`src/rtl/uart_hamming_receiver.sv`:
```
// ============================================================================
// uart_hamming_receiver: 8N1 UART deserializer with Hamming(7,4) SEC decode
// Rev 1.0
// ============================================================================
`default_nettype none

module uart_hamming_receiver #(
  parameter int CLKS_PER_BIT = 87
) (
  input  logic       clk,
  input  logic       rst_n,
  input  logic       rx,
  output logic [3:0] data_out,
  output logic [6:0] code_out,
  output logic       data_valid,
  output logic       err_corrected,
  output logic       pad_err,
  output logic       frame_err,
  output logic       rx_busy
);

  localparam int CNT_W = $clog2(CLKS_PER_BIT);
  localparam logic [CNT_W-1:0] HALF_LAST = CNT_W'(CLKS_PER_BIT / 2 - 1);
  localparam logic [CNT_W-1:0] BIT_LAST  = CNT_W'(CLKS_PER_BIT - 1);

  typedef enum logic [1:0] {
    IDLE  = 2'd0,
    START = 2'd1,
    DATA  = 2'd2,
    STOP  = 2'd3
  } state_t;

  state_t           state, state_next;
  logic             rx_meta, rxs;
  logic             armed;
  logic [CNT_W-1:0] cnt;
  logic [2:0]       bit_idx;
  logic [7:0]       shift;

  logic             cnt_clr;
  logic             bit_sample;
  logic             stop_ok;
  logic             stop_bad;

  logic [2:0]       syndrome;
  logic [6:0]       flip_mask;
  logic [6:0]       fixed_code;

  // Synchronizer preset high so reset looks like an idle line
  always_ff @(posedge clk or negedge rst_n) begin
    if (!rst_n) begin
      rx_meta <= 1'b1;
      rxs     <= 1'b1;
    end else begin
      rx_meta <= rx;
      rxs     <= rx_meta;
    end
  end

  always_ff @(posedge clk or negedge rst_n) begin
    if (!rst_n) begin
      state <= IDLE;
    end else begin
      state <= state_next;
    end
  end

  always_comb begin
    state_next = state;
    cnt_clr    = 1'b0;
    bit_sample = 1'b0;
    stop_ok    = 1'b0;
    stop_bad   = 1'b0;
    case (state)
      IDLE: begin
        if (armed && !rxs) begin
          state_next = START;
          cnt_clr    = 1'b1;
        end
      end
      START: begin
        if (cnt == HALF_LAST) begin
          if (rxs) begin
            state_next = IDLE;
          end else begin
            state_next = DATA;
            cnt_clr    = 1'b1;
          end
        end
      end
      DATA: begin
        if (cnt == BIT_LAST) begin
          bit_sample = 1'b1;
          cnt_clr    = 1'b1;
          if (bit_idx == 3'd7) begin
            state_next = STOP;
          end
        end
      end
      STOP: begin
        // Leave mid-stop-bit so a following start edge is not missed
        if (cnt == BIT_LAST) begin
          state_next = IDLE;
          cnt_clr    = 1'b1;
          if (rxs) begin
            stop_ok  = 1'b1;
          end else begin
            stop_bad = 1'b1;
          end
        end
      end
      default: state_next = IDLE;
    endcase
  end

  always_ff @(posedge clk or negedge rst_n) begin
    if (!rst_n) begin
      cnt     <= '0;
      bit_idx <= 3'd0;
      shift   <= 8'd0;
    end else begin
      if (cnt_clr) begin
        cnt <= '0;
      end else if (state != IDLE) begin
        cnt <= cnt + 1'b1;
      end
      if (state == START) begin
        bit_idx <= 3'd0;
      end else if (bit_sample) begin
        bit_idx <= bit_idx + 3'd1;
      end
      if (bit_sample) begin
        shift[bit_idx] <= rxs;
      end
    end
  end

  // Break guard: a held-low line after a framing error must not look like a start bit
  always_ff @(posedge clk or negedge rst_n) begin
    if (!rst_n) begin
      armed <= 1'b0;
    end else if (stop_bad) begin
      armed <= 1'b0;
    end else if (state == IDLE && rxs) begin
      armed <= 1'b1;
    end
  end

  always_comb begin
    syndrome[0] = shift[0] ^ shift[2] ^ shift[4] ^ shift[6];
    syndrome[1] = shift[1] ^ shift[2] ^ shift[5] ^ shift[6];
    syndrome[2] = shift[3] ^ shift[4] ^ shift[5] ^ shift[6];
    flip_mask   = (syndrome == 3'd0) ? 7'd0 : (7'd1 << (syndrome - 3'd1));
    fixed_code  = shift[6:0] ^ flip_mask;
  end

  always_ff @(posedge clk or negedge rst_n) begin
    if (!rst_n) begin
      data_out      <= 4'd0;
      code_out      <= 7'd0;
      err_corrected <= 1'b0;
      pad_err       <= 1'b0;
      data_valid    <= 1'b0;
      frame_err     <= 1'b0;
    end else begin
      data_valid <= stop_ok;
      frame_err  <= stop_bad;
      if (stop_ok) begin
        code_out      <= fixed_code;
        data_out      <= {fixed_code[6], fixed_code[5], fixed_code[4], fixed_code[2]};
        err_corrected <= (syndrome != 3'd0);
        pad_err       <= shift[7];
      end
    end
  end

  assign rx_busy = (state != IDLE);

endmodule

`default_nettype wire

```
`config.mk`:
```
export PLATFORM = ihp-sg13g2
export DESIGN_NAME = uart_hamming_receiver
export DESIGN_NICKNAME = d
export VERILOG_FILES = /design/src/rtl/uart_hamming_receiver.sv
export SDC_FILE = /design/constraint.sdc
export NUM_CORES = 1
export LEC_CHECK = 0
export ABC_AREA = 1
export BUFFER_PORTS_ARGS = -buffer_cell sg13g2_buf_4
export CORE_MARGIN = 22
export CORE_UTILIZATION = 63
export CTS_BUF_LIST = sg13g2_buf_2 sg13g2_buf_4 sg13g2_buf_8
export DETAILED_ROUTE_END_ITERATION = 10
export PLACE_DENSITY = 0.95
export SLEW_MARGIN = 40
export SYNTH_ARGS = -nofsm -noshare
export SYNTH_HDL_FRONTEND = slang
export SYNTH_SLANG_ARGS = --single-unit
```
`constraint.sdc`:
```
create_clock -name clk -period 1.7 [get_ports clk]
set_input_delay 0.34 -clock clk [delete_from_list [all_inputs] [get_ports clk]]
set_output_delay 0.34 -clock clk [all_outputs]
set_load 0.02 [all_outputs]
```
==> results of run 1 <==
[Yosys cell counts (all sizes together)]
| cell type | instances |
|---|---|
| a21oi | 6 |
| xor2 | 3 |
| nand4 | 1 |
| xnor2 | 9 |
| nor4 | 1 |
| nor3 | 15 |
| nand2b | 3 |
| a21o | 1 |
| and2 | 1 |
| o21ai | 10 |
| nor2b | 3 |
| inv | 30 |
| nor2 | 33 |
| buf | 6 |
| nand3 | 30 |
| mux2 | 1 |
| dfrbpq | 34 |
| nand2 | 55 |
[per-layer routing]
| metal | routed length (um) | global-route usage (%) | part of all wire, % |
|---|---|---|---|
| Metal5 | 0 | 0 | 0 |
| Metal4 | 145 | 0 | 2.7 |
| Metal3 | 2090 | 7.98 | 38 |
| Metal2 | 3230 | 16.5 | 59 |
[cells by family (layout without fill, tap and decap cells)]
logic type,after synthesis,count (layout),share of synthesized area (%)
simple gates,142,142,34.1
mux,1,1,0.534
buf+inv,36,70,6.62
compound gates,17,17,4.64
flops,34,34,49.0
xor+xnor,12,12,5.13
[metrics by stage]
step	utilization (%)	std cells	power (uW)	hold WS, ns
4_1_cts	73.1	276	2000	0.196
3_5_place_dp	69.9	261	1610	0.185
3_3_place_gp	69.9	261	1590	0.186
6_report	73.1	276	2000	0.196
2_1_floorplan	-	242	1530	0.184
5_1_grt	73.1	276	2080	0.199
[path summary, 6_finish.rpt]
path	to	depth (start not counted)
setup / recovery	data_out[2]$_DFFE_PN0P_	8
hold / removal	rxs$_DFF_PN1_	0
setup reg to reg	data_out[2]$_DFFE_PN0P_	8
hold reg to reg	rxs$_DFF_PN1_	0
max in group asynchronous	shift[4]$_DFFE_PN0P_	3
min in group asynchronous	cnt[5]$_DFFE_PN0P_	1
[registers in the layout (all words and copies together), names as in the netlist]
signal	count
frame_err	1
err_corrected	1
data_out	4
data_valid	1
code_out	3
state	2
cnt	7
shift	8
bit_idx	3
rx_meta	1
rxs	1
armed	1
pad_err	1
[cell type report]
| cell class | count | area, um^2 |
|---|---|---|
| clock inverter | 6 | 32.7 |
| fill | 251 | 1410 |
| multi-input combinational | 172 | 1510 |
| clock buffer | 9 | 131 |
| inverter | 30 | 180 |
| sequential | 34 | 1670 |
| timing repair buffer | 25 | 312 |
[power breakdown]
part | switching [uW] | internal [uW] | total (uW)
Sequential | 83.0 | 1230 | 1310
Clock | 195 | 204 | 399
Combinational | 177 | 114 | 291
Total | 455 | 1540 | 2000
==> results.txt, run 1 <==
- The flow ran to the end, and the final reports show no timing, DRC or antenna violations.
- Clock buffer depth: 2
* Number of post-CTS setup repair buffers: 0
- During placement, the flow inserted port buffers numbering 18.
- Synthesis produced 242 cells.
- WL per Instance: 19.8 um
- Number of endpoints failing setup at the final stage: 0
- Part of the cycle the worst path needs: 79.8%
- Clock buffer count from CTS: 9
- Global route total overflow: 0
* Category of the worst setup path capture point: flip-flop
- Number of antenna violations at the first check in global routing: 0
* Worst reg2reg path startpoint: shift[6]$_DFFE_PN0P_
* Endpoints failing hold: 0
- Compared with the post-synthesis result, the final layout area differs by 12.7%.
- CTS built an H-tree with a depth of 3.
* First DRT Iteration DRCs: 128
- First-pass GRT wire length: 9.03 mm
- Routed vias/inst: 5.76
* Pins over their slew limit: 0
- The critical path is of the reg2reg type.
- Worst R2R Setup Slack: 0.34 ns
* Maximum number of pins on one net before global-route repair: 9
- Dividing the synthesized area by the synthesized cell count gives 14.0 um^2.
- Counting every sink on the clock net gives 34.
- Areal power density over the cells: 522 nW/um^2
- Slowest stage delay, CP: 0.33 ns
- The clock arrives with 0.00338 ns of skew.
- The library cells used most frequently in the layout, excluding fill and tap cells, are 53 x sg13g2_nand2_1, 34 x sg13g2_dfrbpq_1, 32 x sg13g2_nor2_1.
* Synth Register Bits: 34
- Cell breakdown of the critical path: xnor2_1 -> xnor2_1 -> inv_4 -> buf_1 -> nand2_1 -> nand2_1 -> nand3_1 -> nand2_1
- Static timing analysis puts the maximum clock frequency at 0.737 GHz.
- Min-Delay Path Class: reg2reg
* Leading cell type in the layout, fill and taps excluded: sg13g2_nand2_1
- Worst path top cell family by delay: XOR/XNOR gates
- RSZ-0062 raised after global routing: no
- Biggest fanout along the worst timing path: 7
- Post-detailed-route DRC marker count: 0
* Routability Congestion: 0.494
* Resized Gates After CTS: 0
- The cell area that synthesis handed to floorplanning was 3400 um^2.
- STA classifies the critical path startpoint as a flip-flop.
- The count of nets left with antenna violations once routing finished came out at 0.
* CTS clock-pin slew for the worst setup and hold paths: 0.04 ns
- At the worst endpoint, the required time is 1.81 ns.
- Post-layout worst setup margin: 0.344 ns
- Most repeated library cell on the critical path: sg13g2_nand2_1
- The number of hold buffers added after CTS was 0.
- Headroom to the max-slew limit came out at 87.0%.
* Placement-stage cell area: 3670 um^2
* Total non-filler cell area in the finished layout: 3830 um^2
- Site Rows: 19
- Clock latency on the worst-skew pair, taken at its later pin, is 0.22 ns.
- Clock tree synthesis selected as its root buffer the cell sg13g2_buf_4.
* Minimum clock period: 1.36 ns
- The die is 117 um wide.
- The number of buffers and inverters on the critical path is 2.
* Pre-antenna DRT Iters: 4
- The final layout contains routed wiring with a total length of 5.47 mm.
- Die Y-Extent: 117 um
- Top post-synthesis cells by area: sg13g2_dfrbpq_1 49%, sg13g2_nand2_1 11%, sg13g2_nand3_1 8.0%
- Global routing used 5.84% of the available tracks across all layers.
* Max Cap Violations: 0
- Cells with a size suffix above 1 make up 13.4% of the layout.
* Final HPWL DP: 4.30 mm
- For the worst setup path, the data arrival time is 1.46 ns.
- Summing over every cut layer, the via total after detailed routing is 1590.
- TritonCTS built the clock tree.
- After routing, the total negative slack on setup checks comes to 0 ns.
* Leakage component of the power: 0.108 uW
- Via count of the first global-routing pass: 1507
- OpenSTA, run right after detailed placement, puts the worst setup slack at 0.354 ns.
- Die area: 13800 um^2
* Slowest stage cell, crit path: sg13g2_xnor2_1
- The netlist uses 24 different library cells.
- Worst VDD drop: 4850 uV
- Register area share after synthesis: 49.0%
* Synthesized netlist net count: 245
* Antenna diode count: 0
- Synth warnings: 1
- For this configuration, the core starts out at a cell density of 64.9%.
- Num ports: 19
- For this floorplan the total number of well-tap instances is 0.
* Proportion of netlist area held by the largest area contributor: 49.0%
- Total number of nets in the final design: 275
- The core region is 5240 um^2.
* Actual slew at the worst max-slew pin: 0.326 ns
* Start point of the worst hold path: rx_meta$_DFF_PN1_
- Max-fanout violation count: 0
- Cell taking the most area after synthesis: sg13g2_dfrbpq_1
- Start point of the critical path: shift[6]$_DFFE_PN0P_
Note: power is estimated with default switching activity, not from simulation.
==> run 2, diff against run 1 <==
--- a/config.mk
+++ b/config.mk
@@ -8,10 +8,10 @@
 export ABC_AREA = 1
 export BUFFER_PORTS_ARGS = -buffer_cell sg13g2_buf_4
 export CORE_MARGIN = 22
-export CORE_UTILIZATION = 63
+export CORE_UTILIZATION = 54
 export CTS_BUF_LIST = sg13g2_buf_2 sg13g2_buf_4 sg13g2_buf_8
 export DETAILED_ROUTE_END_ITERATION = 10
-export PLACE_DENSITY = 0.95
+export PLACE_DENSITY = 0.9
 export SLEW_MARGIN = 40
 export SYNTH_ARGS = -nofsm -noshare
 export SYNTH_HDL_FRONTEND = slang
==> constraint.sdc (replaced) <==
create_clock -name clk -period 1.2 [get_ports clk]
set_input_delay 0.24 -clock clk [delete_from_list [all_inputs] [get_ports clk]]
set_output_delay 0.24 -clock clk [all_outputs]
set_load 0.02 [all_outputs]
==> run 2 against run 1 <==
Effect of this change:
- critical path depth unchanged
- critical path type unchanged
- count of clock-buffer cells in the layout unchanged
- power grew 44%
==> results.txt, run 2 (synthesis gave the netlist of run 1 again) <==
- The library cells used most frequently in the layout, excluding fill and tap cells, are 51 x sg13g2_nand2_1, 32 x sg13g2_dfrbpq_1, 31 x sg13g2_inv_1.
- Die area: 15200 um^2
- Capturing element of the worst setup path: code_out[0]$_DFFE_PN0P_
- Global route total overflow: 0
- On the final layout, the worst clock skew is 0.00584 ns.
- Buffers inserted during clock tree synthesis total 9.
- The endpoint identified for the worst register-to-register timing path is code_out[0]$_DFFE_PN0P_.
* Part of the cycle the worst path needs: 98.8%
* Startpoint kind of the worst setup timing path: flip-flop
- Kind of critical path: reg2reg
* Worst VDD drop: 5240 uV
- In the final layout, flip-flops and latches occupy 1670 um^2.
- Power comes to 2880 uW.
- Setup slack on the worst reg-to-reg path comes out at 0.01 ns.
* All-Layer GR Usage: 5.50%
- 19 I/O pins were placed.
- For this block, the via count after detailed routing is 1679.
- Port buffer count: 18
- Site Rows: 20
- After the last flow step, the layout net total stands at 286.
* Horizontal extent of the die: 123 um
- Run status: completed
- Leading cell type in the layout, fill and taps excluded: sg13g2_nand2_1
* Source-to-sink clock delay at the later pin of the worst-skew pair: 0.23 ns
- Max reg flops: 8
* Routed vias/inst: 5.85
* Crit path required time: 1.31 ns
* Actual slew at the worst max-slew pin: 0.215 ns
- Ratio of cells with drive above 1 in the final layout: 17.1%
- For this design the ratio of total power to cell area is 731 nW/um^2.
- The count of nets left with antenna violations once routing finished came out at 0.
- The via count of the first global-routing pass came to 1612.
- Max-fanout violation count: 0
* Pins over their slew limit: 0
* Final core utilization: 65.8%
* Pre-antenna DRT Iters: 4
- Final HPWL DP: 4.44 mm
* Die Y-Extent: 123 um
- The startpoint identified for the worst register-to-register timing path is cnt[2]$_DFFE_PN0P_.
- Fillers: 289
- Summed over all cells, the static leakage comes to 0.152 uW.
- The tree is rooted in a sg13g2_buf_4.
- Setup repair after global routing could not meet its margin everywhere.
- The number of antenna diodes in the final layout is 0.
* Number of antenna violations at the first check in global routing: 0
- Final total negative setup slack: 0 ns
- Crit path DAT: 1.29 ns
- First DRT Iteration DRCs: 94
- Clock buffer depth: 2
* Number of endpoints failing setup at the final stage: 0
- The critical path starts at cnt[2]$_DFFE_PN0P_.
- The initial utilization of the core area, before any placement, comes to 56.8%.
- Largest registers in the final layout: shift (8), cnt (7), data_out (4)
* Min-Delay Path Class: in2reg
- Compared with the post-synthesis result, the final layout area differs by 16.0%.
- Clock tree from TritonCTS: built
- After detailed routing, the average wire length per cell comes to 20.7 um.
- Combined area of the multi-input logic cells: 1530 um^2
- The first global-routing pass estimated 9.51 mm of wire.
- The worst setup path is captured at a flip-flop.
- Routability Congestion: 0.493
- Max transition margin: 91.4%
- The worst register-to-register path has a depth of 8.
* Minimum clock period: 1.19 ns
- Number of H-tree levels: 3
- Biggest fanout along the worst timing path: 7
- Hold Slack: 0.133 ns
- The tool flagged a number of max-cap violations equal to 0.
- Wirelength, routed: 5.96 mm
- Clock-pin slew was measured on the worst setup and hold paths at 0.04 ns.
* Post-detailed-route DRC marker count: 0
- Endpoints failing hold: 0
- Register bank with the most flops: shift
- The tree built by TritonCTS fans out to 34 sinks.
- Max frequency: 0.844 GHz
* Number of tap cells added at floorplan: 0
* Maximum number of pins on one net before global-route repair: 9
* Core region area: 5990 um^2
==> run 2: through the flow <==
stage	instance area (um^2)	std cells	setup WS, ns
after floorplan	3400	242	0.146
after global placement	3720	269	0.0736
after detailed placement	3720	269	0.0288
after CTS	3890	284	0.00791
after global routing	3940	287	-0.0682
final	3940	287	0.0148
==> run 2: worst max-delay path, stage by stage (launching register included) <==
cell,delay (ns)
sg13g2_dfrbpq_1,0.22
sg13g2_inv_1,0.08
sg13g2_nor2_1,0.09
sg13g2_nand3_1,0.15
sg13g2_buf_2,0.13
sg13g2_nor3_2,0.09
sg13g2_buf_2,0.15
sg13g2_nand3_1,0.11
sg13g2_nand2_1,0.05
==> run 2: worst min-delay path by stage <==
stage / from / to / cells after the start
2_1_floorplan: rx_meta$_DFF_PN1_ / rxs$_DFF_PN1_ / 0
3_3_place_gp: rx_meta$_DFF_PN1_ / rxs$_DFF_PN1_ / 0
3_5_place_dp: rx_meta$_DFF_PN1_ / rxs$_DFF_PN1_ / 0
4_1_cts: rx / rx_meta$_DFF_PN1_ / 2
5_1_grt: rx / rx_meta$_DFF_PN1_ / 2
6_report: rx / rx_meta$_DFF_PN1_ / 2
==> run 2: per-layer routing <==
| metal | routed length [um] | track usage, % | vias to the layer above |
|---|---|---|---|
| Metal5 | 1 | 0 | - |
| Metal4 | 330 | 0 | 2 |
| Metal3 | 2530 | 8.75 | 59 |
| Metal2 | 3100 | 13.9 | 735 |
| Metal1 | - | - | 883 |
==> run 2: repair_timing <==
| item | in CTS | in global routing |
|---|---|---|
| hold buffers | 0 | 0 |
| setup endpoints to repair | 0 | 18 |
| setup buffers | 0 | 3 |
| resized for setup | 0 | 10 |
==> run 2: layout make-up <==
type / instances / area share, %
multi-input combinational: 172 / 38.8
timing repair buffer: 36 / 10.2
clock buffer: 9 / 3.31
clock inverter: 6 / 0.828
inverter: 30 / 4.56
sequential: 34 / 42.3
==> run 2: report_power, final <==
part	internal [uW]	switching, uW	total (uW)
clock	290	288	578
sequential	1740	110	1850
combinational	177	278	455
==> run 3, diff against run 2 <==
--- a/config.mk
+++ b/config.mk
@@ -8,10 +8,11 @@
 export ABC_AREA = 1
 export BUFFER_PORTS_ARGS = -buffer_cell sg13g2_buf_4
 export CORE_MARGIN = 22
-export CORE_UTILIZATION = 54
+export CORE_UTILIZATION = 40
 export CTS_BUF_LIST = sg13g2_buf_2 sg13g2_buf_4 sg13g2_buf_8
 export DETAILED_ROUTE_END_ITERATION = 10
-export PLACE_DENSITY = 0.9
+export GPL_TIMING_DRIVEN = 0
+export PLACE_DENSITY = 0.72
 export SLEW_MARGIN = 40
 export SYNTH_ARGS = -nofsm -noshare
 export SYNTH_HDL_FRONTEND = slang
==> run 3 against run 2 <==
Effect of this change:
- count of clock-buffer cells in the layout unchanged
- critical endpoint is now shift[0]$_DFFE_PN0P_
- highest routed layer is now Metal4
- flip-flop and latch count is the same
- critical path depth increased by 1
- non-clock buffer count did not move
- cell count stayed put
- clock skew shrank 0.0026 ns
==> results.txt, run 3 (synthesis gave the netlist of run 1 again) <==
- The area growth from synthesis to layout is 16.2%.
- Routed signal wires occupy layers up through Metal4.
* Max Cap Violations: 0
- Setup slack on the critical path of the routed design comes to 0.0946 ns.
- Num ports: 19
- Number of antenna violations at the first check in global routing: 0
* Largest registers in the final layout: shift (8), cnt (7), data_out (4)
- In this run the static leakage power is 0.286 uW.
* Site Rows: 24
- After legalization and detailed placement, the total HPWL measured 4.33 mm.
* Horizontal extent of the die: 136 um
* Kind of critical path: reg2reg
- Cell breakdown of the critical path: inv_2 -> nand2_2 -> nor2_1 -> nand3_1 -> nor2_2 -> nand2_1 -> nor2_1 -> nor2_1 -> a21oi_1
- Total non-filler cell area in the finished layout: 3950 um^2
- After detailed routing, the number of remaining DRC violations is 0.
* Register bank with the most flops: shift
* Max-fanout violation count: 0
* All-Layer GR Usage: 4.43%
- Summing over every cut layer, the via total after detailed routing is 1588.
- The first global-routing pass estimated 8.89 mm of wire.
* Detailed-routed wire length on Metal3: 2.56 mm
* Part of the cycle the worst path needs: 92.1%
- In the layout the commonest cells are 52 x sg13g2_nand2_1, 31 x sg13g2_inv_1, 31 x sg13g2_nor2_1, 31 x sg13g2_dfrbpq_1, 30 x sg13g2_nand3_1.
* Clock Sink Count: 34
- Together, buffers and inverters on the worst path number 1.
- The via count of the first global-routing pass came to 1615.
- After clock tree synthesis, the flow added hold-fix buffers numbering 0.
* Antenna diode count: 0
- Core region area: 8320 um^2
* Port buffer count: 18
- Slowest stage delay, CP: 0.20 ns
* Worst VDD drop: 6510 uV
- Crit path required time: 1.30 ns
- The floorplan step defined a die boundary enclosing 18500 um^2.
- Worst R2R Setup Slack: 0.09 ns
* Skew final: 0.00323 ns
* First DRT Iteration DRCs: 70
- STA puts the critical path data arrival time at 1.21 ns.
- Dividing the detail-routed wire length by the instance count gives 19.5 um.
- The worst hold path belongs to the class in2reg.
- Pins over their slew limit: 0
- The H-tree was split into 3 levels.
- Metal4 wirelength from detailed routing: 92 um
- Category of the worst setup path capture point: flip-flop
* Source-to-sink clock delay at the later pin of the worst-skew pair: 0.22 ns
* Global route total overflow: 0
- The longest clock path from root to sink contains 2 buffers.
- Run status: completed
- The worst setup path is launched from a flip-flop.
- Final core utilization: 47.5%
* CTS root buf: sg13g2_buf_4
* Metal2 routed wirelength after detailed routing: 2.94 mm
- Clock buffer count from CTS: 9
* Wirelength, routed: 5.59 mm
- Max frequency: 0.905 GHz
- Areal power density over the cells: 722 nW/um^2
- After the last flow step, the layout net total stands at 286.
- Biggest fanout along the worst timing path: 5
* Max reg flops: 8
- Worst path top cell family by delay: simple AND/OR/NAND/NOR gates
- Max transition margin: 90.2%
* Die Y-Extent: 136 um
* Initial Utilization: 40.9%
- The pre-antenna-repair detailed-routing pass consisted of 4 iterations.
- For the pin with the worst max-slew slack, the measured transition is 0.245 ns.
- Most repeated library cell on the critical path: sg13g2_nor2_1
- Ratio of cells with drive above 1 in the final layout: 17.1%
* Number of endpoints failing setup at the final stage: 0
* Leading cell type in the layout, fill and taps excluded: sg13g2_nand2_1
- The final number of hold-violating endpoints was 0.
- Tot Pwr: 2850 uW
- Number of tap cells added at floorplan: 0
- Count of nets left with antenna violations after detail routing: 0
- Entering global routing, the biggest net connects 9 pins.
- Minimum clock period: 1.11 ns
* CTS clock-pin slew for the worst setup and hold paths: 0.04 ns
- Once placement finished, the instance area stood at 3720 um^2.
- Hold Slack: 0.130 ns
- In the routed layout, each cell is associated on average with a via count of 5.53.
* Routability Congestion: 0.455
- Post-placement setup slack: -0.116 ns
* Slowest stage cell, crit path: sg13g2_dfrbpq_1
- TritonCTS built the clock tree.
-- run 3: cell type report --
| type | instances | area (um^2) |
|---|---|---|
| Fill cell | 531 | 4370 |
| Clock buffer | 9 | 131 |
| Sequential cell | 34 | 1670 |
| Timing Repair Buffer | 30 | 361 |
| Clock inverter | 6 | 32.7 |
| Buffer | 6 | 45.4 |
| Multi-Input combinational cell | 172 | 1530 |
| Inverter | 30 | 180 |
-- run 3: worst paths after layout --
path | startpoint | cells after the start | endpoint
max in group asynchronous | rst_n | 4 | bit_idx[1]$_DFFE_PN0P_
hold reg to reg | rx_meta$_DFF_PN1_ | 0 | rxs$_DFF_PN1_
setup / recovery | cnt[0]$_DFFE_PN0P_ | 9 | shift[0]$_DFFE_PN0P_
setup reg to reg | cnt[0]$_DFFE_PN0P_ | 9 | shift[0]$_DFFE_PN0P_
min in group asynchronous | rst_n | 2 | shift[6]$_DFFE_PN0P_
hold / removal | rx | 2 | rx_meta$_DFF_PN1_
-- run 3: power breakdown --
group	total [uW]	switching (uW)	internal, uW
logic	426	256	170
clock network	570	280	289
registers	1850	113	1740
total	2850	650	2200
-- run 3: what timing repair did --
item                                    CTS  global route
pin swaps                                 2             3
setup buffers                             2             1
endpoints found under the setup margin    9            18
endpoints found under the hold margin     0             0
resized for setup                         2             7
-- run 3: stage by stage --
stage	cells	setup TNS [ns]
2_1_floorplan	242	0
3_3_place_gp	260	0
3_5_place_dp	269	-0.682
4_1_cts	286	0
5_1_grt	287	-0.133
6_report	287	0
-- run 3: layer usage --
| metal | vias to the layer above | global-route usage (%) |
|---|---|---|
| Metal1 | 885 | - |
| Metal2 | 686 | 10.9 |
| Metal3 | 17 | 7.19 |
| Metal4 | 0 | 0.105 |
| Metal5 | - | 0 |
